Note: the PDK is modified. The flow below ran on IHP SG13G2 with a modified .lib file, in which the cells' delays, pin capacitances and power were randomly rescaled. The results are therefore not those of the original IHP SG13G2. The other PDK files (.lef, .gds, wire RC) are unchanged.

--- src/rtl/sample_frame_tx_if.sv ---
// Bus bundle between a frame source/controller and sample_frame_tx:
// buffer write port, launch control, downstream response and status outputs.
interface sample_frame_tx_if #(
  parameter int unsigned BIT_WIDTH = 16,
  parameter int unsigned FRAME_LEN = 64
);
  localparam int unsigned AW = (FRAME_LEN > 1) ? $clog2(FRAME_LEN) : 1;

  logic                 i_wr_en;
  logic [AW-1:0]        i_wr_addr;
  logic [BIT_WIDTH-1:0] i_wr_data;
  logic                 i_start;
  logic [1:0]           i_mode;
  logic                 i_resp_start;
  logic [BIT_WIDTH-1:0] o_data;
  logic                 o_busy;
  logic                 o_done;
  logic                 o_timeout;

  // Controller side: drives the buffer and launch inputs, observes status.
  modport master (
    output i_wr_en, i_wr_addr, i_wr_data, i_start, i_mode, i_resp_start,
    input  o_data, o_busy, o_done, o_timeout
  );

  // Transmitter side.
  modport slave (
    input  i_wr_en, i_wr_addr, i_wr_data, i_start, i_mode, i_resp_start,
    output o_data, o_busy, o_done, o_timeout
  );
endinterface

--- src/rtl/sample_frame_tx.sv ---
// Frame transmitter: buffers FRAME_LEN samples, then on launch sends a mode
// command word followed by the whole frame on a registered bus, and waits
// (bounded by RESP_TIMEOUT cycles) for the downstream start-bit response.
module sample_frame_tx #(
  parameter int unsigned BIT_WIDTH    = 16,
  parameter int unsigned FRAME_LEN    = 64,
  parameter int unsigned RESP_TIMEOUT = 1024
) (
  input  logic              i_clk,
  input  logic              i_rstb,
  sample_frame_tx_if.slave  bus
);
  localparam int unsigned AW = (FRAME_LEN > 1) ? $clog2(FRAME_LEN) : 1;
  localparam int unsigned WW = $clog2(RESP_TIMEOUT + 1);
  localparam logic [AW-1:0] LAST_SAMPLE = AW'(FRAME_LEN - 1);
  localparam logic [WW-1:0] LAST_WAIT   = WW'(RESP_TIMEOUT - 1);

  typedef enum logic [2:0] {
    S_IDLE,
    S_CMD,
    S_SEND,
    S_WAIT_RESP,
    S_DONE
  } state_t;

  state_t               state_q, state_d;
  logic [AW-1:0]        samp_cnt_q, samp_cnt_d;
  logic [WW-1:0]        wait_cnt_q, wait_cnt_d;
  logic [1:0]           mode_q, mode_d;
  logic                 timeout_q, timeout_d;
  logic [BIT_WIDTH-1:0] data_q, data_d;
  logic                 busy_q, busy_d;
  logic                 done_q, done_d;

  logic [BIT_WIDTH-1:0] mem_q [FRAME_LEN];

  // Frame buffer: no reset, writes accepted only while idle.
  always_ff @(posedge i_clk) begin
    if (bus.i_wr_en && !busy_q) begin
      mem_q[bus.i_wr_addr] <= bus.i_wr_data;
    end
  end

  // State, counters and registered outputs.
  always_ff @(posedge i_clk or negedge i_rstb) begin
    if (!i_rstb) begin
      state_q    <= S_IDLE;
      samp_cnt_q <= '0;
      wait_cnt_q <= '0;
      mode_q     <= '0;
      timeout_q  <= 1'b0;
      data_q     <= '0;
      busy_q     <= 1'b0;
      done_q     <= 1'b0;
    end else begin
      state_q    <= state_d;
      samp_cnt_q <= samp_cnt_d;
      wait_cnt_q <= wait_cnt_d;
      mode_q     <= mode_d;
      timeout_q  <= timeout_d;
      data_q     <= data_d;
      busy_q     <= busy_d;
      done_q     <= done_d;
    end
  end

  // Next-state and next-output decode. The bus word is built from the
  // current state, so it trails the state register by one cycle: command
  // word appears one edge after CMD is entered, sample n one edge after
  // the counter points at it.
  always_comb begin
    state_d    = state_q;
    samp_cnt_d = samp_cnt_q;
    wait_cnt_d = wait_cnt_q;
    mode_d     = mode_q;
    timeout_d  = timeout_q;
    data_d     = '0;

    case (state_q)
      S_IDLE: begin
        if (bus.i_start && (bus.i_mode != 2'b00)) begin
          state_d   = S_CMD;
          mode_d    = bus.i_mode;
          timeout_d = 1'b0;
        end
      end

      S_CMD: begin
        data_d     = BIT_WIDTH'(mode_q);
        samp_cnt_d = '0;
        state_d    = S_SEND;
      end

      S_SEND: begin
        data_d     = mem_q[samp_cnt_q];
        samp_cnt_d = samp_cnt_q + 1'b1;
        if (samp_cnt_q == LAST_SAMPLE) begin
          samp_cnt_d = '0;
          wait_cnt_d = '0;
          state_d    = S_WAIT_RESP;
        end
      end

      S_WAIT_RESP: begin
        if (bus.i_resp_start) begin
          state_d = S_DONE;
        end else if (wait_cnt_q == LAST_WAIT) begin
          state_d   = S_DONE;
          timeout_d = 1'b1;
        end else begin
          wait_cnt_d = wait_cnt_q + 1'b1;
        end
      end

      S_DONE: begin
        wait_cnt_d = '0;
        state_d    = S_IDLE;
      end

      default: begin
        state_d = S_IDLE;
      end
    endcase

    busy_d = (state_d != S_IDLE);
    done_d = (state_d == S_DONE);
  end

  assign bus.o_data    = data_q;
  assign bus.o_busy    = busy_q;
  assign bus.o_done    = done_q;
  assign bus.o_timeout = timeout_q;

endmodule

--- src/flat_wrapper.sv ---
// flat-port wrapper written by rule: the top's interface ports become plain ports
module sample_frame_tx_flat 
#(
  parameter int unsigned BIT_WIDTH    = 16,
  parameter int unsigned FRAME_LEN    = 64,
  parameter int unsigned RESP_TIMEOUT = 1024
)
  (i_clk, i_rstb, bus_i_wr_en, bus_i_wr_addr, bus_i_wr_data, bus_i_start, bus_i_mode, bus_i_resp_start, bus_o_data, bus_o_busy, bus_o_done, bus_o_timeout);
  sample_frame_tx_if #(.BIT_WIDTH(BIT_WIDTH), .FRAME_LEN(FRAME_LEN)) bus_i ();
  input  logic i_clk;
  input  logic i_rstb;
  input wire logic [$bits(bus_i.i_wr_en)-1:0] bus_i_wr_en;
  input wire logic [$bits(bus_i.i_wr_addr)-1:0] bus_i_wr_addr;
  input wire logic [$bits(bus_i.i_wr_data)-1:0] bus_i_wr_data;
  input wire logic [$bits(bus_i.i_start)-1:0] bus_i_start;
  input wire logic [$bits(bus_i.i_mode)-1:0] bus_i_mode;
  input wire logic [$bits(bus_i.i_resp_start)-1:0] bus_i_resp_start;
  output wire logic [$bits(bus_i.o_data)-1:0] bus_o_data;
  output wire logic [$bits(bus_i.o_busy)-1:0] bus_o_busy;
  output wire logic [$bits(bus_i.o_done)-1:0] bus_o_done;
  output wire logic [$bits(bus_i.o_timeout)-1:0] bus_o_timeout;
  assign bus_i.i_wr_en = bus_i_wr_en;
  assign bus_i.i_wr_addr = bus_i_wr_addr;
  assign bus_i.i_wr_data = bus_i_wr_data;
  assign bus_i.i_start = bus_i_start;
  assign bus_i.i_mode = bus_i_mode;
  assign bus_i.i_resp_start = bus_i_resp_start;
  assign bus_o_data = bus_i.o_data;
  assign bus_o_busy = bus_i.o_busy;
  assign bus_o_done = bus_i.o_done;
  assign bus_o_timeout = bus_i.o_timeout;
  sample_frame_tx #(.BIT_WIDTH(BIT_WIDTH), .FRAME_LEN(FRAME_LEN), .RESP_TIMEOUT(RESP_TIMEOUT)) u_core (.i_clk(i_clk), .i_rstb(i_rstb), .bus(bus_i));
endmodule
--- config.mk ---
export PLATFORM = ihp-sg13g2
export DESIGN_NAME = sample_frame_tx_flat
export DESIGN_NICKNAME = d
export VERILOG_FILES = /design/src/rtl/sample_frame_tx_if.sv /design/src/rtl/sample_frame_tx.sv /design/src/flat_wrapper.sv
export SDC_FILE = /design/constraint.sdc
export NUM_CORES = 1
export LEC_CHECK = 0
export BUFFER_PORTS_ARGS = -buffer_cell sg13g2_buf_2
export CAP_MARGIN = 5
export CORE_UTILIZATION = 25
export DETAILED_ROUTE_END_ITERATION = 10
export LIB_FILES = /design/modified/sg13g2_stdcell_typ_1p20V_25C.lib
export PLACE_DENSITY = 0.4
export SLEW_MARGIN = 20
export SYNTH_ARGS = -nofsm -noshare
export SYNTH_HDL_FRONTEND = slang
export SYNTH_SLANG_ARGS = --single-unit
--- constraint.sdc ---
create_clock -name i_clk -period 1.7 [get_ports i_clk]
set_input_delay 0.34 -clock i_clk [delete_from_list [all_inputs] [get_ports i_clk]]
set_output_delay 0.34 -clock i_clk [all_outputs]
set_load 0.1 [all_outputs]
--- ihp-sg13g2_excerpts/config.mk ---
# Excerpt of ihp-sg13g2/config.mk
# The design's config.mk overrides what is set with ?=.
export DONT_USE_CELLS += \
sg13g2_lgcp_1 \
sg13g2_sighold \
sg13g2_slgcp_1 \
sg13g2_dfrbp_2
export IO_PLACER_V ?= Metal2
export IO_PLACER_H ?= Metal3
export CORE_MARGIN ?= 17.5
export PLACE_DENSITY ?= 0.65
export MIN_ROUTING_LAYER    ?= Metal2
export MAX_ROUTING_LAYER    ?= Metal5
--- ihp-sg13g2_excerpts/tech.lef ---
# Excerpt of ihp-sg13g2/lef/sg13g2_tech.lef
LAYER Metal1
  TYPE ROUTING ;
  DIRECTION HORIZONTAL ;
  PITCH 0.42 ;
  WIDTH 0.16 ;
END Metal1
LAYER Metal2
  TYPE ROUTING ;
  DIRECTION VERTICAL ;
  PITCH 0.48 ;
  WIDTH 0.20 ;
END Metal2
LAYER Metal3
  TYPE ROUTING ;
  DIRECTION HORIZONTAL ;
  PITCH 0.42 ;
  WIDTH 0.20 ;
END Metal3
LAYER Metal4
  TYPE ROUTING ;
  DIRECTION VERTICAL ;
  PITCH 0.48 ;
  WIDTH 0.20 ;
END Metal4
LAYER Metal5
  TYPE ROUTING ;
  DIRECTION HORIZONTAL ;
  PITCH 0.42 ;
  WIDTH 0.20 ;
END Metal5
# Excerpt of ihp-sg13g2/lef/sg13g2_stdcell.lef
SITE CoreSite
  CLASS CORE ;
  SIZE 0.48 BY 3.78 ;
END CoreSite
--- ihp-sg13g2_excerpts/setRC.tcl ---
# Excerpt of ihp-sg13g2/setRC.tcl
# kohm/um and pF/um, for estimates until the routed wires are extracted.
set_layer_rc -layer Metal2 -resistance 2.53519E-03 -capacitance 1.69121E-04
set_layer_rc -layer Metal3 -resistance 1.54329E-03 -capacitance 1.82832E-04
set_layer_rc -layer Metal4 -resistance 6.31424E-04 -capacitance 1.66454E-04
set_layer_rc -layer Metal5 -resistance 6.84051E-04 -capacitance 8.57431E-05
set_wire_rc -signal -resistance 2.07259E-03 -capacitance 1.73072E-04
set_wire_rc -clock -resistance 2.48603E-03 -capacitance 1.44812E-04
--- ihp-sg13g2_excerpts/modified/cells.lib ---
/* modified .lib: these are not the original PDK's values */
/* An excerpt, not the whole library; the values are the modified ones that the flow read. It holds,
   for a selection of cell families, the type with the most instances after synthesis of run 1. Some
   cells of the worst setup path after synthesis of run 1 are included. Some of that path's arcs
   have their delay table, with only the index points near the path's slews and loads. Further
   tables are examples, with their first few index points only. Other cells, attributes and tables
   are omitted. */
/* /design/modified/sg13g2_stdcell_typ_1p20V_25C.lib (modified) */
library (sg13g2_stdcell_typ_1p20V_25C) {
  delay_model : table_lookup;
  capacitive_load_unit (1,pf);
  leakage_power_unit : "1pW";
  time_unit : "1ns";
  voltage_unit : "1V";
  nom_voltage : 1.2;
  power_lut_template (POWER_7x7ds1) {
    variable_1 : input_transition_time;
    variable_2 : total_output_net_capacitance;
  }
  lu_table_template (TIMING_DELAY_7x7ds1) {
    variable_1 : input_net_transition;
    variable_2 : total_output_net_capacitance;
  }
  power_lut_template (passive_POWER_7x1ds1) {
    variable_1 : input_transition_time;
  }
  cell (sg13g2_a21oi_1) {
    area : 9.072;
    cell_leakage_power : 96.1607;
    pin (Y) {
      direction : "output";
      function : "!((A1*A2)+B1)";
    }
    pin (A1) {
      direction : "input";
      capacitance : 0.0029235;
    }
    pin (A2) {
      direction : "input";
      capacitance : 0.00295801;
    }
    pin (B1) {
      direction : "input";
      capacitance : 0.00279194;
    }
  }
  cell (sg13g2_a21oi_2) {
    area : 14.5152;
    pin (Y) {
      direction : "output";
      function : "!((A1*A2)+B1)";
      timing () {
        related_pin : "A2";
        timing_sense : negative_unate;
        timing_type : combinational;
        cell_rise (TIMING_DELAY_7x7ds1) {
          index_1 ("0.0186, 0.0966");
          index_2 ("0.001, 0.0468, 0.078");
          values ( \
            "0.0464058, 0.169008, 0.251208", \
            "0.0714792, 0.199159, 0.281475" \
          );
        }
      }
    }
    pin (A1) {
      direction : "input";
      capacitance : 0.00563865;
    }
    pin (A2) {
      direction : "input";
      capacitance : 0.00589787;
    }
    pin (B1) {
      direction : "input";
      capacitance : 0.00547091;
    }
  }
  cell (sg13g2_and2_1) {
    area : 9.072;
    cell_leakage_power : 169.26;
    pin (X) {
      direction : "output";
      function : "(A*B)";
      timing () {
        related_pin : "A";
        timing_sense : positive_unate;
        timing_type : combinational;
        cell_rise (TIMING_DELAY_7x7ds1) {
          index_1 ("0.0186, 0.0966, 0.174");
          index_2 ("0.001, 0.0234");
          values ( \
            "0.0729272, 0.14859", \
            "0.108336, 0.18507", \
            "0.131572, 0.209215" \
          );
        }
      }
    }
    pin (A) {
      direction : "input";
      capacitance : 0.00249171;
    }
    pin (B) {
      direction : "input";
      capacitance : 0.0024854;
    }
  }
  cell (sg13g2_buf_1) {
    area : 7.2576;
    cell_leakage_power : 89.3568;
    pin (X) {
      direction : "output";
      function : "A";
      internal_power () {
        related_pin : "A";
        rise_power (POWER_7x7ds1) {
          index_1 ("0.0186, 0.0966, 0.174");
          index_2 ("0.001, 0.0234");
          values ( \
            "0.00611443, 0.00655313", \
            "0.00582406, 0.00618365", \
            "0.00586471, 0.0061285" \
          );
        }
      }
    }
    pin (A) {
      direction : "input";
      capacitance : 0.00316875;
    }
  }
  cell (sg13g2_buf_8) {
    area : 23.5872;
    pin (X) {
      direction : "output";
      function : "A";
      timing () {
        related_pin : "A";
        timing_sense : positive_unate;
        timing_type : combinational;
        cell_fall (TIMING_DELAY_7x7ds1) {
          index_1 ("0.0186, 0.0966, 0.174");
          index_2 ("0.001, 0.1872");
          values ( \
            "0.0806922, 0.164588", \
            "0.128253, 0.213697", \
            "0.159919, 0.248133" \
          );
        }
      }
    }
    pin (A) {
      direction : "input";
      capacitance : 0.0119921;
    }
  }
  cell (sg13g2_dfrbpq_1) {
    area : 48.9888;
    cell_leakage_power : 495.201;
    pin (Q) {
      direction : "output";
      function : "IQ";
      timing () {
        related_pin : "CLK";
        timing_sense : non_unate;
        timing_type : rising_edge;
        cell_fall (TIMING_DELAY_7x7ds1) {
          index_1 ("0.0186, 0.0966");
          index_2 ("0.0648, 0.108");
          values ( \
            "0.433237, 0.570892", \
            "0.487729, 0.625167" \
          );
        }
      }
    }
    pin (CLK) {
      direction : "input";
      capacitance : 0.00288047;
      internal_power () {
        rise_power (passive_POWER_7x1ds1) {
          index_1 ("0.0186, 0.0966");
          values ( \
            "0.00916884, 0.00884821" \
          );
        }
      }
    }
    pin (D) {
      direction : "input";
      capacitance : 0.0014764;
    }
    pin (RESET_B) {
      direction : "input";
      capacitance : 0.00529013;
    }
    ff (IQ,IQN) {
      clear : "RESET_B'";
      clocked_on : "CLK";
      next_state : "D";
    }
  }
  cell (sg13g2_inv_1) {
    area : 5.4432;
    cell_leakage_power : 67.4134;
    pin (Y) {
      direction : "output";
      function : "!(A)";
      timing () {
        related_pin : "A";
        timing_sense : negative_unate;
        timing_type : combinational;
        cell_rise (TIMING_DELAY_7x7ds1) {
          index_1 ("0.0186, 0.0966, 0.174");
          index_2 ("0.001, 0.0234");
          values ( \
            "0.0197421, 0.081501", \
            "0.0382401, 0.122284", \
            "0.0474809, 0.154589" \
          );
        }
      }
    }
    pin (A) {
      direction : "input";
      capacitance : 0.00421515;
    }
  }
  cell (sg13g2_mux2_1) {
    area : 18.144;
    cell_leakage_power : 280.826;
    pin (X) {
      direction : "output";
      function : "(!S*A0)+(S*A1)";
      timing () {
        related_pin : "A0";
        timing_sense : positive_unate;
        timing_type : combinational;
        cell_rise (TIMING_DELAY_7x7ds1) {
          index_1 ("0.0186, 0.0966");
          index_2 ("0.001, 0.0234");
          values ( \
            "0.0832059, 0.157582", \
            "0.120608, 0.195335" \
          );
        }
      }
      internal_power () {
        related_pin : "S";
        rise_power (POWER_7x7ds1) {
          index_1 ("0.0186, 0.0966, 0.174");
          index_2 ("0.001, 0.0234");
          values ( \
            "0.0100752, 0.0104977", \
            "0.00997383, 0.0103749", \
            "0.0099392, 0.0102617" \
          );
        }
      }
    }
    pin (A0) {
      direction : "input";
      capacitance : 0.00291958;
    }
    pin (A1) {
      direction : "input";
      capacitance : 0.00302884;
    }
    pin (S) {
      direction : "input";
      capacitance : 0.00530283;
    }
  }
  cell (sg13g2_nand2_1) {
    area : 7.2576;
    cell_leakage_power : 70.6837;
    pin (Y) {
      direction : "output";
      function : "!(A*B)";
    }
    pin (A) {
      direction : "input";
      capacitance : 0.00369399;
    }
    pin (B) {
      direction : "input";
      capacitance : 0.00381199;
    }
  }
  cell (sg13g2_nand2b_1) {
    area : 9.072;
    pin (Y) {
      direction : "output";
      function : "!(!A_N*B)";
      timing () {
        related_pin : "A_N";
        timing_sense : positive_unate;
        timing_type : combinational;
        cell_fall (TIMING_DELAY_7x7ds1) {
          index_1 ("0.0186, 0.0966, 0.174");
          index_2 ("0.001, 0.0234, 0.039");
          values ( \
            "0.0551323, 0.139644, 0.196033", \
            "0.0834751, 0.168509, 0.225034", \
            "0.101059, 0.186354, 0.242881" \
          );
        }
      }
    }
    pin (A_N) {
      direction : "input";
      capacitance : 0.00286999;
    }
    pin (B) {
      direction : "input";
      capacitance : 0.00387247;
    }
  }
  cell (sg13g2_nor2_1) {
    area : 7.2576;
    cell_leakage_power : 58.8757;
    pin (Y) {
      direction : "output";
      function : "!(A+B)";
    }
    pin (A) {
      direction : "input";
      capacitance : 0.00386166;
    }
    pin (B) {
      direction : "input";
      capacitance : 0.00370721;
    }
  }
  cell (sg13g2_nor2_2) {
    area : 10.8864;
    pin (Y) {
      direction : "output";
      function : "!(A+B)";
      timing () {
        related_pin : "B";
        timing_sense : negative_unate;
        timing_type : combinational;
        cell_fall (TIMING_DELAY_7x7ds1) {
          index_1 ("0.0186, 0.0966");
          index_2 ("0.001, 0.0234");
          values ( \
            "0.0181765, 0.0438016", \
            "0.0355426, 0.0800858" \
          );
        }
      }
    }
    pin (A) {
      direction : "input";
      capacitance : 0.00737022;
    }
    pin (B) {
      direction : "input";
      capacitance : 0.00711749;
    }
  }
  cell (sg13g2_o21ai_1) {
    area : 9.072;
    cell_leakage_power : 84.8488;
    pin (Y) {
      direction : "output";
      function : "!((A1+A2)*B1)";
      timing () {
        related_pin : "A1";
        timing_sense : negative_unate;
        timing_type : combinational;
        cell_rise (TIMING_DELAY_7x7ds1) {
          index_1 ("0.0186, 0.0966, 0.174");
          index_2 ("0.001, 0.0234");
          values ( \
            "0.101599, 0.339913", \
            "0.144929, 0.389169", \
            "0.173104, 0.431323" \
          );
        }
      }
    }
    pin (A1) {
      direction : "input";
      capacitance : 0.00441673;
    }
    pin (A2) {
      direction : "input";
      capacitance : 0.00437619;
    }
    pin (B1) {
      direction : "input";
      capacitance : 0.00420462;
    }
  }
  cell (sg13g2_or2_1) {
    area : 9.072;
    cell_leakage_power : 71.2349;
    pin (X) {
      direction : "output";
      function : "(A+B)";
    }
    pin (A) {
      direction : "input";
      capacitance : 0.00333281;
    }
    pin (B) {
      direction : "input";
      capacitance : 0.00310111;
    }
  }
  cell (sg13g2_or4_1) {
    area : 14.5152;
    pin (X) {
      direction : "output";
      function : "(A+B+C+D)";
      timing () {
        related_pin : "B";
        timing_sense : positive_unate;
        timing_type : combinational;
        cell_fall (TIMING_DELAY_7x7ds1) {
          index_1 ("0.0186, 0.0966");
          index_2 ("0.001, 0.0234");
          values ( \
            "0.299186, 0.442626", \
            "0.342954, 0.486653" \
          );
        }
      }
    }
    pin (A) {
      direction : "input";
      capacitance : 0.0034936;
    }
    pin (B) {
      direction : "input";
      capacitance : 0.00337115;
    }
    pin (C) {
      direction : "input";
      capacitance : 0.00332693;
    }
    pin (D) {
      direction : "input";
      capacitance : 0.00321609;
    }
  }
  cell (sg13g2_tiehi) {
    area : 7.2576;
    cell_leakage_power : 42.3883;
    pin (L_HI) {
      direction : "output";
      function : "1";
    }
  }
}
The following results are with the modified .lib, not the original.
# Yosys cells after proc, flatten, opt, wreduce, memory -nomap -nowiden
# Memory sizes are Yosys's and may differ from the RTL's.
# Index checks and enable logic that the tools add are counted.
[word_totals]
regBits = 41
ram_bits = 1024
in_bits = 29
output_inout_bits = 19
elab_cells = 53
memories = 1
[mem_list]
columns = ["memory", "words", "word_bits", "rd", "rd_clocked_by_memory_dff", "wr", "line_no", "text"]
rows = [
  ["u_core.mem_q", 64, 16, 1, 0, 1, "sample_frame_tx.sv:35", "logic [BIT_WIDTH-1:0] mem_q [FRAME_LEN];"],
]
[classes]
n_addsub = 2
eq_ne = 12
muxes = 18
reduce_logical = 12
[op_table]
columns = ["op", "count"]
rows = [
  ["two-way mux 11 bit", 3],
  ["one-hot mux 11 bit (3 select lines)", 1],
  ["one-hot mux 16 bit (2 select lines)", 1],
  ["two-way mux 3 bit", 4],
  ["one-hot mux 3 bit (4 select lines)", 1],
  ["one-hot mux 6 bit (2 select lines)", 1],
  ["adder 11 x 1 -> 11 bit, second input constant", 1],
  ["== test 11 x 10 -> 1 bit, second input constant", 1],
  ["AND reduction 4 bit", 2],
  ["adder 6 x 1 -> 6 bit, second input constant", 1],
  ["== test 3 x 2 -> 1 bit, second input constant", 2],
  ["== test 3 bit, second input constant", 2],
  ["== test 6 bit, second input constant", 1],
  ["two-way mux 6 bit", 1],
  ["inequality test 2 x 1 -> 1 bit, second input constant", 3],
  ["nonzero test 2 bit", 3],
  ["nonzero test 3 bit", 2],
  ["two-way mux 1 bit", 5],
  ["inequality test 2 bit, second input constant", 2],
  ["== test 3 x 1 -> 1 bit, second input constant", 1],
  ["logical NOT 3 bit", 1],
  ["logical AND 1 bit", 2],
  ["one-hot mux 1 bit (2 select lines)", 1],
  ["AND reduction 2 bit", 1],
  ["logical NOT 1 bit", 1],
]

# Depth between registers and ports, before layout
# Gate-level depths: netlist of run 1.
[depth]
depth_word = 5
ltp_mapped = 10
mapped_depth_nobuf = 6

# Least setup slack after synthesis of run 1
# OpenSTA, ideal clock, no wires.
[synth_path]
path_type = "flip-flop to flip-flop"
startpoint = "register u_core.bus.o_done (netlist name)"
endpoint = "register u_core.wait_cnt_q[5]"
setup_ps = 192
arrival_ps = 1871
t_required_ps = 1508
setup_slack_ps = -363
stages_incl_launch_ff = 10
n_path_buf = 3
period_less_slack_ps = 2063
cell_sequence = "dfrbpq_1 -> buf_4 -> nand2b_1 -> buf_4 -> or4_1 -> a21oi_2 -> nor2_2 -> buf_8 -> o21ai_1 -> o21ai_1"
[synth_lines]
columns = ["item", "line_no", "text"]
rows = [
  ["end signal: assignment", "sample_frame_tx.sv:58", "wait_cnt_q <= wait_cnt_d;"],
  ["end: declaration", "sample_frame_tx.sv:28", "logic [WW-1:0] wait_cnt_q, wait_cnt_d;"],
]

# Worst setup path after layout of run 1
[layout_path]
startpoint = "register u_core.samp_cnt_q[0]"
endpoint = "register u_core.data_q[4] (netlist: u_core.bus.o_data[4])"
[layout_between]
elab_chain_cells = 2
[layout_lines]
columns = ["item", "line_no", "text"]
rows = [
  ["start: declaration", "sample_frame_tx.sv:27", "logic [AW-1:0] samp_cnt_q, samp_cnt_d;"],
  ["start signal: assignment", "sample_frame_tx.sv:57", "samp_cnt_q <= samp_cnt_d;"],
  ["memory read (64 x 16 bit)", "-", ""],
  ["one-hot mux 16 bit (2 select lines)", "sample_frame_tx.sv:79", "case (state_q)"],
  ["net u_core.data_d[4]", "sample_frame_tx.sv:31", "logic [BIT_WIDTH-1:0] data_q, data_d;"],
  ["end signal: assignment", "sample_frame_tx.sv:61", "data_q <= data_d;"],
  ["end: declaration", "sample_frame_tx.sv:31", ""],
]
# The timed path passes the listed nets, and every way through them passes these cells.
# A chain may end at the register's enable or synchronous reset.

# The excerpt's cells in the synthesized netlist of run 1
[synth_cells_by_type]
columns = ["cell", "count", "total_area_um2"]
rows = [
  ["dfrbpq_1", 1064, 52124.1],
  ["mux2_1", 1064, 19305.2],
  ["buf_1", 128, 929.0],
  ["nor2_1", 107, 776.6],
  ["o21ai_1", 59, 535.2],
  ["nand2_1", 44, 319.3],
  ["buf_8", 40, 943.5],
  ["a21oi_1", 39, 353.8],
  ["nand2b_1", 24, 217.7],
  ["and2_1", 19, 172.4],
  ["inv_1", 12, 65.3],
  ["or2_1", 6, 54.4],
  ["nor2_2", 3, 32.7],
  ["a21oi_2", 2, 29.0],
  ["or4_1", 1, 14.5],
  ["tiehi", 1, 7.3],
  ["other types (19)", 607, 14499.6],
  ["all cells", 3220, 90379.6],
]

# Worst setup path after synthesis of run 1, arc by arc
# OpenSTA, ideal clock, no wires.
[synth_launch]
path_type = "flip-flop to flip-flop"
launch_clk_at_ns = 0.0000
[synth_arcs]
columns = ["cell", "pins", "edges", "input_transition_ns", "load_pF", "cell_delay_ns"]
rows = [
  ["dfrbpq_1", "CLK to Q", "rise to fall", 0.0000, 0.1078, 0.5572],
  ["buf_4", "A to X", "fall to fall", 0.4760, 0.0387, 0.2722],
  ["nand2b_1", "A_N to Y", "fall to fall", 0.0776, 0.0050, 0.0916],
  ["buf_4", "A to X", "fall to fall", 0.0425, 0.0288, 0.1194],
  ["or4_1", "B to X", "fall to fall", 0.0477, 0.0058, 0.3463],
  ["a21oi_2", "A2 to Y", "fall to rise", 0.0847, 0.0073, 0.0851],
  ["nor2_2", "B to Y", "rise to fall", 0.0565, 0.0161, 0.0501],
  ["buf_8", "A to X", "fall to fall", 0.0374, 0.0416, 0.1106],
  ["o21ai_1", "A1 to Y", "fall to rise", 0.0404, 0.0043, 0.1493],
  ["o21ai_1", "B1 to Y", "rise to fall", 0.1278, 0.0015, 0.0888],
]
[synth_capture]
arrival_ns = 1.8706
t_required_ns = 1.5080
setup_slack_ns = -0.3626

The following results are with the modified .lib, not the original.
==> results by group, run 1 <==
Status
  • Outcome: finished, violations left
  • Failing checks: fanout limit, setup timing

Yosys
  • Gate Count Post-Synth: 3,220
  • Syn. warnings: 1
  • Mapped Area: ~90,000 um2
  • Multiplexer area fraction after synthesis: between 30% and 40%
  • Mean Syn Cell Area: 28.1 um2
  • Netlist cell types: 35
  • Compound-Gate Fraction of Synth Area: about 1.7%
  • Post-synthesis simple-gate area fraction: 2.57%
  • #FFs+latches synth: about 1.1k
  • Largest family of logic cells by synthesized area: multiplexers
  • Post-synthesis sequential area ratio: ~58%
  • Post-synthesis xor/xnor area fraction: 0%

Setup path
  • CP endpoint kind: flip-flop
  • Worst Path Max Fanout: 8
  • Worst EP required: ~2.2 ns
  • CP peak stage delay: 0.34 ns
  • CP Cell Sequence: buf_16, buf_2, buf_8, buf_16, mux4_1, mux4_1, a221oi_1, nor3_1, nand2b_1
  • CP max-delay cell: dfrbpq_2
  • CP Data Arrival Time: about 2.7 ns
  • CP Class: reg -> reg
  • Critical Path Source Type: flip-flop

STA
  • Max-fanout violation count: 2
  • Worst Clk Skew: between 0.02 and 0.03 ns
  • Relative slew slack: 78.3%
  • Final count of negative-setup-slack endpoints: between 900 and 1k
  • Tcrit/Tclk final: 128%
  • RSZ-0062 raised after global routing: yes
  • Fin. max-slew vios: 0
  • Crit path time final: about 2.2 ns
  • Setup TNS: -96.02 ns
  • Final Hold Fails: 0
  • Final worst setup slack: -0.479 ns
  • FMAX: 0.459 GHz
  • Slew at the pin with the worst max-slew slack: around 0.54 ns

Global routing
  • First-pass GRT wire length: approximately 310,000 um
  • Vias in the first global route: ~33k
  • Total grt overflow: 0
  • Initial antenna violation count: 8
  • All-Layer GR Usage: between 7 and 8%
  • Largest net degree at the start of global routing: 17

Power
  • Pwr per Cell Area: between 600 and 700 nW/um2
  • Leakage: around 12,000 nW
  • Final total power: between 0.08 and 0.09 W
  • Peak supply drop: approximately 11,000 uV

Floorplanning
  • # rows: approximately 160
  • # Taps: 0
  • Die width: approximately 640 um
  • I/O pin cnt: 48
  • Initial core utilization: between 20% and 30%
  • DIE HEIGHT: about 640 um
  • Die area: 405,000 um2
  • CORE AREA: 359,000 um2

Routing
  • Antenna Nets Post-Route: 0
  • DR vias: 29.3k
  • Metal3 wire length: roughly 110,000 um
  • Via/cell ratio: 5.93
  • DR WL Metal4: between 1000 and 1500 um
  • DRC violations left: 0
  • Wire per inst: roughly 46 um
  • Metal2 Wirelength: 113,000 um
  • Pre-antenna DRT Iters: 4
  • Initial DRC Count: 1,036
  • Routed wire length: about 230,000 um

Clock network
  • Clock Pin Slew Worst Setup and Hold Paths: 0.04 ns
  • Sink Count: ~1.1k
  • Max H-tree Level: 5
  • TritonCTS Buffers: approximately 180
  • Max clock buf depth: 4
  • CTS Root Buffer Type: buf_16
  • Clk Latency, worst-skew pair: 0.66 ns
  • CTS tree: built

Place
  • Hpwl dp: 174,000 um
  • RD Place Congestion: 0.444
  • # port buffers: 47

Run
  • Max_cap viols: 0

Cells and area
  • Most common cell after layout, fill and taps aside: mux2_1
  • Fillers: approximately 22k
  • Share of cells above drive strength 1: between 10% and 20%
  • Commonest non-fill, non-tap cells in the layout: mux2_1, dfrbpq_1, tiehi
  • Final nets: 4,969
  • Area Overhead vs Synth: 31.6%

Min path
  • Hold Crit Class: in -> reg
==> sequential cells by signal (all words and copies together), names as in the netlist <==
register / flops
u_core.bus.o_done: 1
u_core.wait_cnt_q: 11
u_core.bus.o_timeout: 1
u_core.mode_q: 2
u_core.samp_cnt_q: 6
u_core.state_q: 2
u_core.bus.o_data: 16
u_core.mem_q: 1024
u_core.bus.o_busy: 1
==> synth_stat cells, drive strengths merged <==
master | count | share of area, %
a21oi | 41 | 0.42
mux2 | 1064 | 21
or2 | 6 | 0.060
nand4 | 4 | 0.048
a21o | 5 | 0.070
and4 | 2 | 0.036
nand3 | 24 | 0.24
and2 | 19 | 0.19
tiehi | 1 | 0.0080
nand2b | 25 | 0.26
dfrbpq | 1064 | 58
nor2b | 18 | 0.18
and3 | 2 | 0.028
or4 | 1 | 0.016
o21ai | 59 | 0.59
inv | 14 | 0.088
or3 | 1 | 0.014
nor3 | 12 | 0.12
a22oi | 29 | 0.35
mux4 | 279 | 12
nand2 | 47 | 0.39
a221oi | 16 | 0.26
nor4 | 4 | 0.048
buf | 370 | 4.8
nor2 | 110 | 0.90
nand3b | 3 | 0.042
==> metrics by stage <==
step	utilization [%]	setup slack, ns	hold slack (ns)	cells	cell area (um2)
after floorplan	-	-0.140	0.392	4243	98000
after global placement	29.3	-0.762	0.408	4651	105000
after detailed placement	29.3	-0.917	0.414	4655	105000
after CTS	32.9	-0.431	0.00237	4908	118000
after global routing	33.1	-0.551	0.0115	4943	119000
final	33.2	-0.479	0.121	4944	119000
==> cells by family after synthesis <==
logic type             after synthesis
multiplexers                      1343
flip-flops                        1064
buffers and inverters              384
AND/OR/NAND/NOR                    278
AO/OA/AOI/OAI                      150
other                                1
==> area by class of cell <==
cell class | instances | area (um2) | area share, %
Sequential cell | 1064 | 52200 | 43.8
Antenna cell | 1 | 5.44 | 0.00457
Timing Repair Buffer | 883 | 16700 | 14.0
Tie cell | 1024 | 7430 | 6.25
Multi-Input combinational cell | 1771 | 34200 | 28.7
Inverter | 14 | 90.7 | 0.0762
Clock buffer | 187 | 8480 | 7.13
==> layer usage <==
layer	track usage, %	part of all wire, %
Metal2	15.8	49
Metal3	13.3	50
Metal4	0.00706	0.59
Metal5	0	0.021
==> path summary, 6_finish.rpt <==
kind / start / slack [ns] / endpoint / depth (start not counted)
min reg2reg: u_core.mem_q[5][5] / 0.42 / u_core.mem_q[5][5] / 1
min in group asynchronous: i_rstb / 0.65 / u_core.bus.o_busy / 3
max in group asynchronous: i_rstb / 0.64 / u_core.bus.o_data[8] / 4
max: u_core.samp_cnt_q[0] / -0.48 / u_core.bus.o_data[4] / 9
max reg2reg: u_core.samp_cnt_q[0] / -0.48 / u_core.bus.o_data[4] / 9
min: bus_i_wr_data[7] / 0.12 / u_core.mem_q[31][7] / 2
==> critical path: cells and delay by family (launching register included) <==
| family | cells | cell delay (ns) |
|---|---|---|
| and+or+nand+nor | 2 | 0.17 |
| DFF | 1 | 0.34 |
| buffers and inverters | 4 | 0.55 |
| muxes | 2 | 0.59 |
| AOI/OAI and AO/OA | 1 | 0.31 |
==> power by group <==
part	switching (W)	internal (W)
combinational	0.00792	0.0126
sequential	0.00130	0.0319
clock	0.00960	0.0171
==> what timing repair did <==
action	CTS	global route
hold buffers	8	0
setup endpoints to repair	1074	1063
gates resized for setup	433	82
setup buffers	68	46
pin swaps	57	42
gates cloned	0	0
hold endpoints to repair	16	0
Power figures use the tool's default switching activity.
==> run 2, diff against run 1 <==
Settings changed: TNS_END_PERCENT set to 10.
The following results are with the modified .lib, not the original.
==> run 2 against run 1 <==
- the flow still finishes with violations (fanout limit, setup timing)
- register-to-register slack better by 0.08 ns
- cell area decreased by 2.1%
- routed wire length shrank 0.97%
- via count fell by 0.62%
- core utilization fell by 0.69 points
- sequential cell count did not move
- clock skew up 0.0071 ns
- sequential power hardly changed
- clock power barely moved
- critical path type unchanged
==> results by group, run 2 (synthesized netlist as in run 1, its figures left out) <==
Clock network
  • CTS tree: built
  • Clock Pin Slew Worst Setup and Hold Paths: 0.04 ns (about the same)
  • Max H-tree Level: 5 (unchanged)
  • Clk Latency, worst-skew pair: 0.66 ns (about the same)
  • TritonCTS Buffers: 183 (+0.55%)
  • CTS Root Buffer Type: buf_16
  • Sink Count: 1,064 (unchanged)
  • Max clock buf depth: 4 (unchanged)

Floorplanning
  • # Taps: 0 (unchanged)
  • CORE AREA: 359,000 um2 (unchanged)
  • Initial core utilization: 25.2% (unchanged)
  • Die width: 636 um (unchanged)
  • DIE HEIGHT: 636 um (unchanged)
  • I/O pin cnt: 48 (unchanged)
  • # rows: 158 (unchanged)
  • Die area: 405,000 um2 (unchanged)

STA
  • Tcrit/Tclk final: 124% (-4.5 points)
  • Crit path time final: 2.10 ns (-0.0757 ns)
  • Final Hold Fails: 0 (unchanged)
  • Final worst setup slack: -0.403 ns (+0.0757 ns)
  • Slew at the pin with the worst max-slew slack: 0.402 ns (-0.141 ns)
  • Setup TNS: -26.61 ns (+69.42 ns)
  • FMAX: 0.475 GHz (+3.6%)
  • Fin. max-slew vios: 0 (unchanged)
  • Relative slew slack: 84.0% (+5.6 points)
  • Max-fanout violation count: 2 (unchanged)
  • RSZ-0062 raised after global routing: yes
  • Final count of negative-setup-slack endpoints: 313 (-66%)
  • Worst Clk Skew: 0.0330 ns (+0.00706 ns)

Routing
  • Wire per inst: 46.3 um (-0.31%)
  • DR vias: 29.2k (-0.62%)
  • Antenna Nets Post-Route: 0 (unchanged)
  • DRC violations left: 0 (unchanged)
  • Routed wire length: 227,000 um (-0.97%)
  • Pre-antenna DRT Iters: 5 (+1)
  • Via/cell ratio: 5.94 (about the same)
  • Initial DRC Count: 1,147 (+11%)

Cells and area
  • Commonest non-fill, non-tap cells in the layout: mux2_1, dfrbpq_1, tiehi
  • Fin area: 117,000 um2 (-2.1%)
  • Fin util: 32.5% (-0.69 points)
  • Fillers: 22.3k (+1.1%)
  • Final nets: 4,931 (-0.76%)
  • Most common cell after layout, fill and taps aside: mux2_1
  • Max reg flops: 1,024 (unchanged)
  • Share of cells above drive strength 1: 17.8% (-1.2 points)
  • Largest reg by FF count: u_core.mem_q
  • Area Overhead vs Synth: 28.9%

Power
  • Int Power: 0.0616 W (+0.14%)
  • Peak supply drop: 23,100 uV (+110%)
  • Switch Pwr: 0.0187 W (-0.46%)
  • Sw frac: 23.3% (-0.11 points)
  • Seq pwr share: 41.3% (about the same)
  • Clock share of power: 33.6% (+0.3 points)
  • Leakage: 12,100 nW (+0.32%)
  • Pwr per Cell Area: 690 nW/um2 (+2.1%)
  • Final total power: 0.0804 W (about the same)
  • Comb pwr share: 25.2% (-0.3 points)

Setup path
  • CP peak stage delay: 0.32 ns (-0.02 ns)
  • FF-to-FF End: u_core.bus.o_data[2]
  • CP endpoint kind: flip-flop
  • Delay-heaviest family, CP: buffers and inverters
  • CP Class: reg -> reg
  • Worst r2r path cells: 11 (+2)
  • Worst EP required: 2.13 ns (-0.04 ns)
  • Crit path from: u_core.samp_cnt_q[2]
  • Critical path buffers and inverters: 6 (+2)
  • CP max-delay cell: dfrbpq_2
  • Critical Path Source Type: flip-flop
  • R2R setup slack: -0.40 ns (+0.08 ns)
  • FF-to-FF Start: u_core.samp_cnt_q[2]
  • CP dominant cell by count: buf_8
  • Crit. path cell count: 11 (+2)
  • CP Cell Sequence: buf_16, buf_16, buf_1, buf_8, buf_8, buf_8, mux4_1, mux4_1, and2_1, a21oi_2, o21ai_1
  • CP Data Arrival Time: 2.54 ns (-0.11 ns)
  • Critical Path End: u_core.bus.o_data[2]
  • Worst Path Max Fanout: 8 (unchanged)

Place
  • RD Place Congestion: 0.447 (+0.59%)
  • # port buffers: 47 (unchanged)
  • Worst slack, placed: -0.942 ns (-0.0252 ns)
  • Hpwl dp: 174,000 um (-0.24%)
  • Placed inst area: 105,000 um2 (-0.15%)

Global routing
  • Vias in the first global route: 32.7k (-1.6%)
  • All-Layer GR Usage: 7.17% (-0.081 points)
  • Largest net degree at the start of global routing: 17 (unchanged)
  • Initial antenna violation count: 4 (-4)
  • First-pass GRT wire length: 312,000 um (-0.95%)
  • Total grt overflow: 0 (unchanged)

Min path
  • Hold Crit Class: in -> reg

Status
  • Outcome: finished, violations left
  • Failing checks: fanout limit, setup timing

Run
  • Max_cap viols: 0 (unchanged)
[run 2: changes by cell type in the layout (fill, tap and decap cells not counted), sizes merged]
cell	delta
antennanp	+1
buf	-37
inv	+1
dlygate4sd3	+2
[run 2: power by group through the flow]
stage	Clock, W	Sequential, W	Combinational, W
after detailed placement	0	0.0335	0.0192
final	0.0270	0.0332	0.0202
after floorplan	0	0.0332	0.0127
after global placement	0	0.0335	0.0192
after global routing	0.0283	0.0334	0.0214
after CTS	0.0273	0.0332	0.0202
[run 2: cell type report]
cell class	instances	area [um2]	share of cell area, %
flip-flops and latches	1064	52200	44.8
multi-input cells	1771	34100	29.3
repair buffers	844	14100	12.1
clock buffers	191	8590	7.37
tie cells	1024	7430	6.38
inverters	14	79.8	0.0685
clock inverters	1	10.9	0.00934
diodes	2	10.9	0.00934
[run 2: metal layers]
layer   global-route usage (%)  wire (um)
Metal3                    12.6     109000
Metal2                    16.2     116000
Metal5                       0          0
Metal4                  0.0746       1980
[run 2: repair_timing]
| item | CTS | global route |
|---|---|---|
| pin swaps | 39 | 46 |
| setup buffers | 26 | 31 |
| endpoints found under the setup margin | 1032 | 982 |
| cloned | 0 | 0 |
| resized for setup | 206 | 133 |
| hold endpoints to repair | 20 | 2 |
| hold buffers | 9 | 1 |
[run 2: stage by stage]
step / std cells / hold WS [ns]
floorplan: 4243 / 0.392
global placement: 4653 / 0.413
detailed placement: 4656 / 0.414
CTS: 4882 / 0.00186
global route: 4909 / 0.0195
finish: 4911 / 0.166
[run 2: worst min-delay path by stage]
stage	from	to	slack, ns	cells past startpoint
3_3_place_gp	u_core.mem_q[61][8]	u_core.mem_q[61][8]	0.41	1
4_1_cts	bus_i_wr_data[7]	u_core.mem_q[8][7]	0.002	3
5_1_grt	bus_i_wr_data[10]	u_core.mem_q[19][10]	0.02	3
3_5_place_dp	u_core.mem_q[42][5]	u_core.mem_q[42][5]	0.41	1
6_report	bus_i_wr_data[15]	u_core.mem_q[27][15]	0.17	2
2_1_floorplan	u_core.mode_q[1]	u_core.bus.o_data[1]	0.39	2
==> run 3, diff against run 2 <==
Settings changed: CORE_ASPECT_RATIO set to 1.25.
The following results are with the modified .lib, not the original.
==> run 3 against run 2 <==
- the run still ends with fanout limit, setup timing unresolved
- clock power fell by 1%
- critical path depth fell by 2
- largest cell class unchanged
- hold slack barely moved
- sequential share of layout area rose by 0.49 points
- combinational power rose by 2%
- die area barely moved
- count of clock-buffer cells in the layout fell by 4
- register-to-register slack got worse by 0.07 ns
==> results by group, run 3 (synthesized netlist as in run 1, its figures left out) <==
Floorplanning
  • DIE HEIGHT: 707 um (+11%)
  • Initial core utilization: 25.2% (-0.031 points)
  • # rows: 177 (+12%)
  • I/O pin cnt: 48 (unchanged)
  • CORE AREA: 359,000 um2 (+0.13%)
  • Die area: 405,000 um2 (about the same)
  • # Taps: 0 (unchanged)
  • Die width: 573 um (-10%)

Setup path
  • CP Cell Sequence: buf_8, buf_2, buf_16, buf_8, mux4_1, mux4_1, a221oi_1, nor3_1, nand2b_1
  • CP Data Arrival Time: 2.64 ns (+0.10 ns)
  • Delay-heaviest family, CP: buffers and inverters
  • Critical path buffers and inverters: 4 (-2)
  • R2R setup slack: -0.47 ns (-0.07 ns)
  • Worst EP required: 2.17 ns (+0.04 ns)
  • CP peak stage delay: 0.35 ns (+0.03 ns)
  • Worst Path Max Fanout: 6 (-2)
  • Critical Path Source Type: flip-flop
  • CP endpoint kind: flip-flop
  • CP max-delay cell: dfrbpq_2
  • CP Class: reg -> reg

Cells and area
  • Multi-input logic area: 34,100 um2 (about the same)
  • Seq. cell area: 52,200 um2 (unchanged)
  • Fin area: 115,000 um2 (-1.1%)
  • Fillers: 22.3k (-0.081%)
  • Max reg flops: 1,024 (unchanged)
  • Largest reg by FF count: u_core.mem_q
  • ANT cells: 0 (-2)
  • Share of cells above drive strength 1: 17.7% (-0.044 points)
  • Most common cell after layout, fill and taps aside: mux2_1
  • Area Overhead vs Synth: 27.5%
  • Commonest non-fill, non-tap cells in the layout: mux2_1, dfrbpq_1, tiehi
  • Final nets: 4,902 (-0.59%)

Clock network
  • Max H-tree Level: 5 (unchanged)
  • TritonCTS Buffers: 182 (-0.55%)
  • CTS Root Buffer Type: buf_16
  • CTS tree: built
  • Clock Pin Slew Worst Setup and Hold Paths: 0.04 ns (about the same)
  • Max clock buf depth: 4 (unchanged)
  • Clk Latency, worst-skew pair: 0.65 ns (about the same)
  • Sink Count: 1,064 (unchanged)

STA
  • Max-fanout violation count: 1 (-1)
  • Tcrit/Tclk final: 128% (+3.9 points)
  • Crit path time final: 2.17 ns (+0.0657 ns)
  • Relative slew slack: 80.8% (-3.2 points)
  • FMAX: 0.461 GHz (-3.0%)
  • Final worst setup slack: -0.469 ns (-0.0657 ns)
  • Slew at the pin with the worst max-slew slack: 0.481 ns (+0.0797 ns)
  • Final count of negative-setup-slack endpoints: 245 (-22%)
  • Fin. max-slew vios: 0 (unchanged)
  • Final hold slack: 0.166 ns (+0.00000500 ns)
  • Setup TNS: -21.14 ns (+5.46 ns)
  • Worst Clk Skew: 0.0261 ns (-0.00689 ns)
  • Final Hold Fails: 0 (unchanged)
  • RSZ-0062 raised after global routing: yes

Power
  • Pwr per Cell Area: 698 nW/um2 (+1.2%)
  • Peak supply drop: 38,000 uV (+65%)
  • Leakage: 12,100 nW (+0.49%)

Run
  • Max_cap viols: 0 (unchanged)

Status
  • Failing checks: fanout limit, setup timing
  • Outcome: finished, violations left

Routing
  • Routed wire length: 232,000 um (+1.9%)
  • Wire per inst: 47.5 um (+2.6%)
  • Via/cell ratio: 6.04 (+1.7%)
  • DR vias: 29.4k (+0.99%)
  • DRC violations left: 0 (unchanged)
  • Antenna Nets Post-Route: 0 (unchanged)
  • Pre-antenna DRT Iters: 4 (-1)
  • Initial DRC Count: 1,157 (+0.87%)

Global routing
  • Vias in the first global route: 32.7k (-0.17%)
  • Largest net degree at the start of global routing: 17 (unchanged)
  • First-pass GRT wire length: 316,000 um (+1.2%)
  • All-Layer GR Usage: 7.29% (+0.12 points)
  • Initial antenna violation count: 9 (+5)
  • Total grt overflow: 0 (unchanged)

Place
  • Hpwl dp: 177,000 um (+2.0%)
  • # port buffers: 47 (unchanged)
  • RD Place Congestion: 0.451 (+1.0%)
  • Placed inst area: 103,000 um2 (-1.4%)

Min path
  • Hold Crit Class: in -> reg
## run 3: cell type report
class | count | share of cell area [%]
flip-flops and latches | 1064 | 45.3
multi-input cells | 1771 | 29.6
repair buffers | 816 | 11.2
tie cells | 1024 | 6.45
inverters | 14 | 0.0787
clock buffers | 187 | 7.36
## run 3: routing by layer
layer | up-vias | global-route usage, % | wire (um)
Metal1 | 15300 | - | -
Metal2 | 13900 | 18.0 | 128000
Metal3 | 267 | 11.6 | 100000
Metal4 | 2 | 0.152 | 3210
Metal5 | - | 0 | 3
## run 3: power by group
part / internal (W) / switching (W)
Sequential: 0.0319 / 0.00134
Combinational: 0.0128 / 0.00791
Clock: 0.0171 / 0.00948
Total: 0.0617 / 0.0187
## run 3: path summary, 6_finish.rpt
path,cells after the start,to,start
worst max-delay path,9,u_core.bus.o_data[14],u_core.samp_cnt_q[0]
worst min register to register,1,u_core.mem_q[61][6],u_core.mem_q[61][6]
max in group asynchronous,4,u_core.bus.o_data[15],i_rstb
worst max register to register,9,u_core.bus.o_data[14],u_core.samp_cnt_q[0]
min in group asynchronous,2,u_core.bus.o_timeout,i_rstb
worst min-delay path,2,u_core.mem_q[52][1],bus_i_wr_data[1]
## run 3: worst reg2reg max path, delay by kind of cell (launching register included)
kind            cells  stage delay [ns]
compound gates      1             0.35
buf+inv             4             0.59
simple gates        2             0.20
flops               1             0.35
mux                 2             0.51
## run 3: stage by stage
step                instances  setup WS [ns]  util (%)  power (W)
floorplan                4243         -0.140         -     0.0458
global placement         4625         -0.839      28.8     0.0522
detailed placement       4627         -0.999      28.8     0.0522
CTS                      4842         -0.498      31.7     0.0801
global route             4876         -0.586      32.1     0.0832
finish                   4876         -0.469      32.1     0.0805
## run 3: timing repair
action                     4_1_cts  5_1_grt
pin swaps                       43       52
setup endpoints to repair     1011     1045
setup buffers                   19       36
resized for setup              226      152
hold buffers                    11        1
hold endpoints to repair        25        1
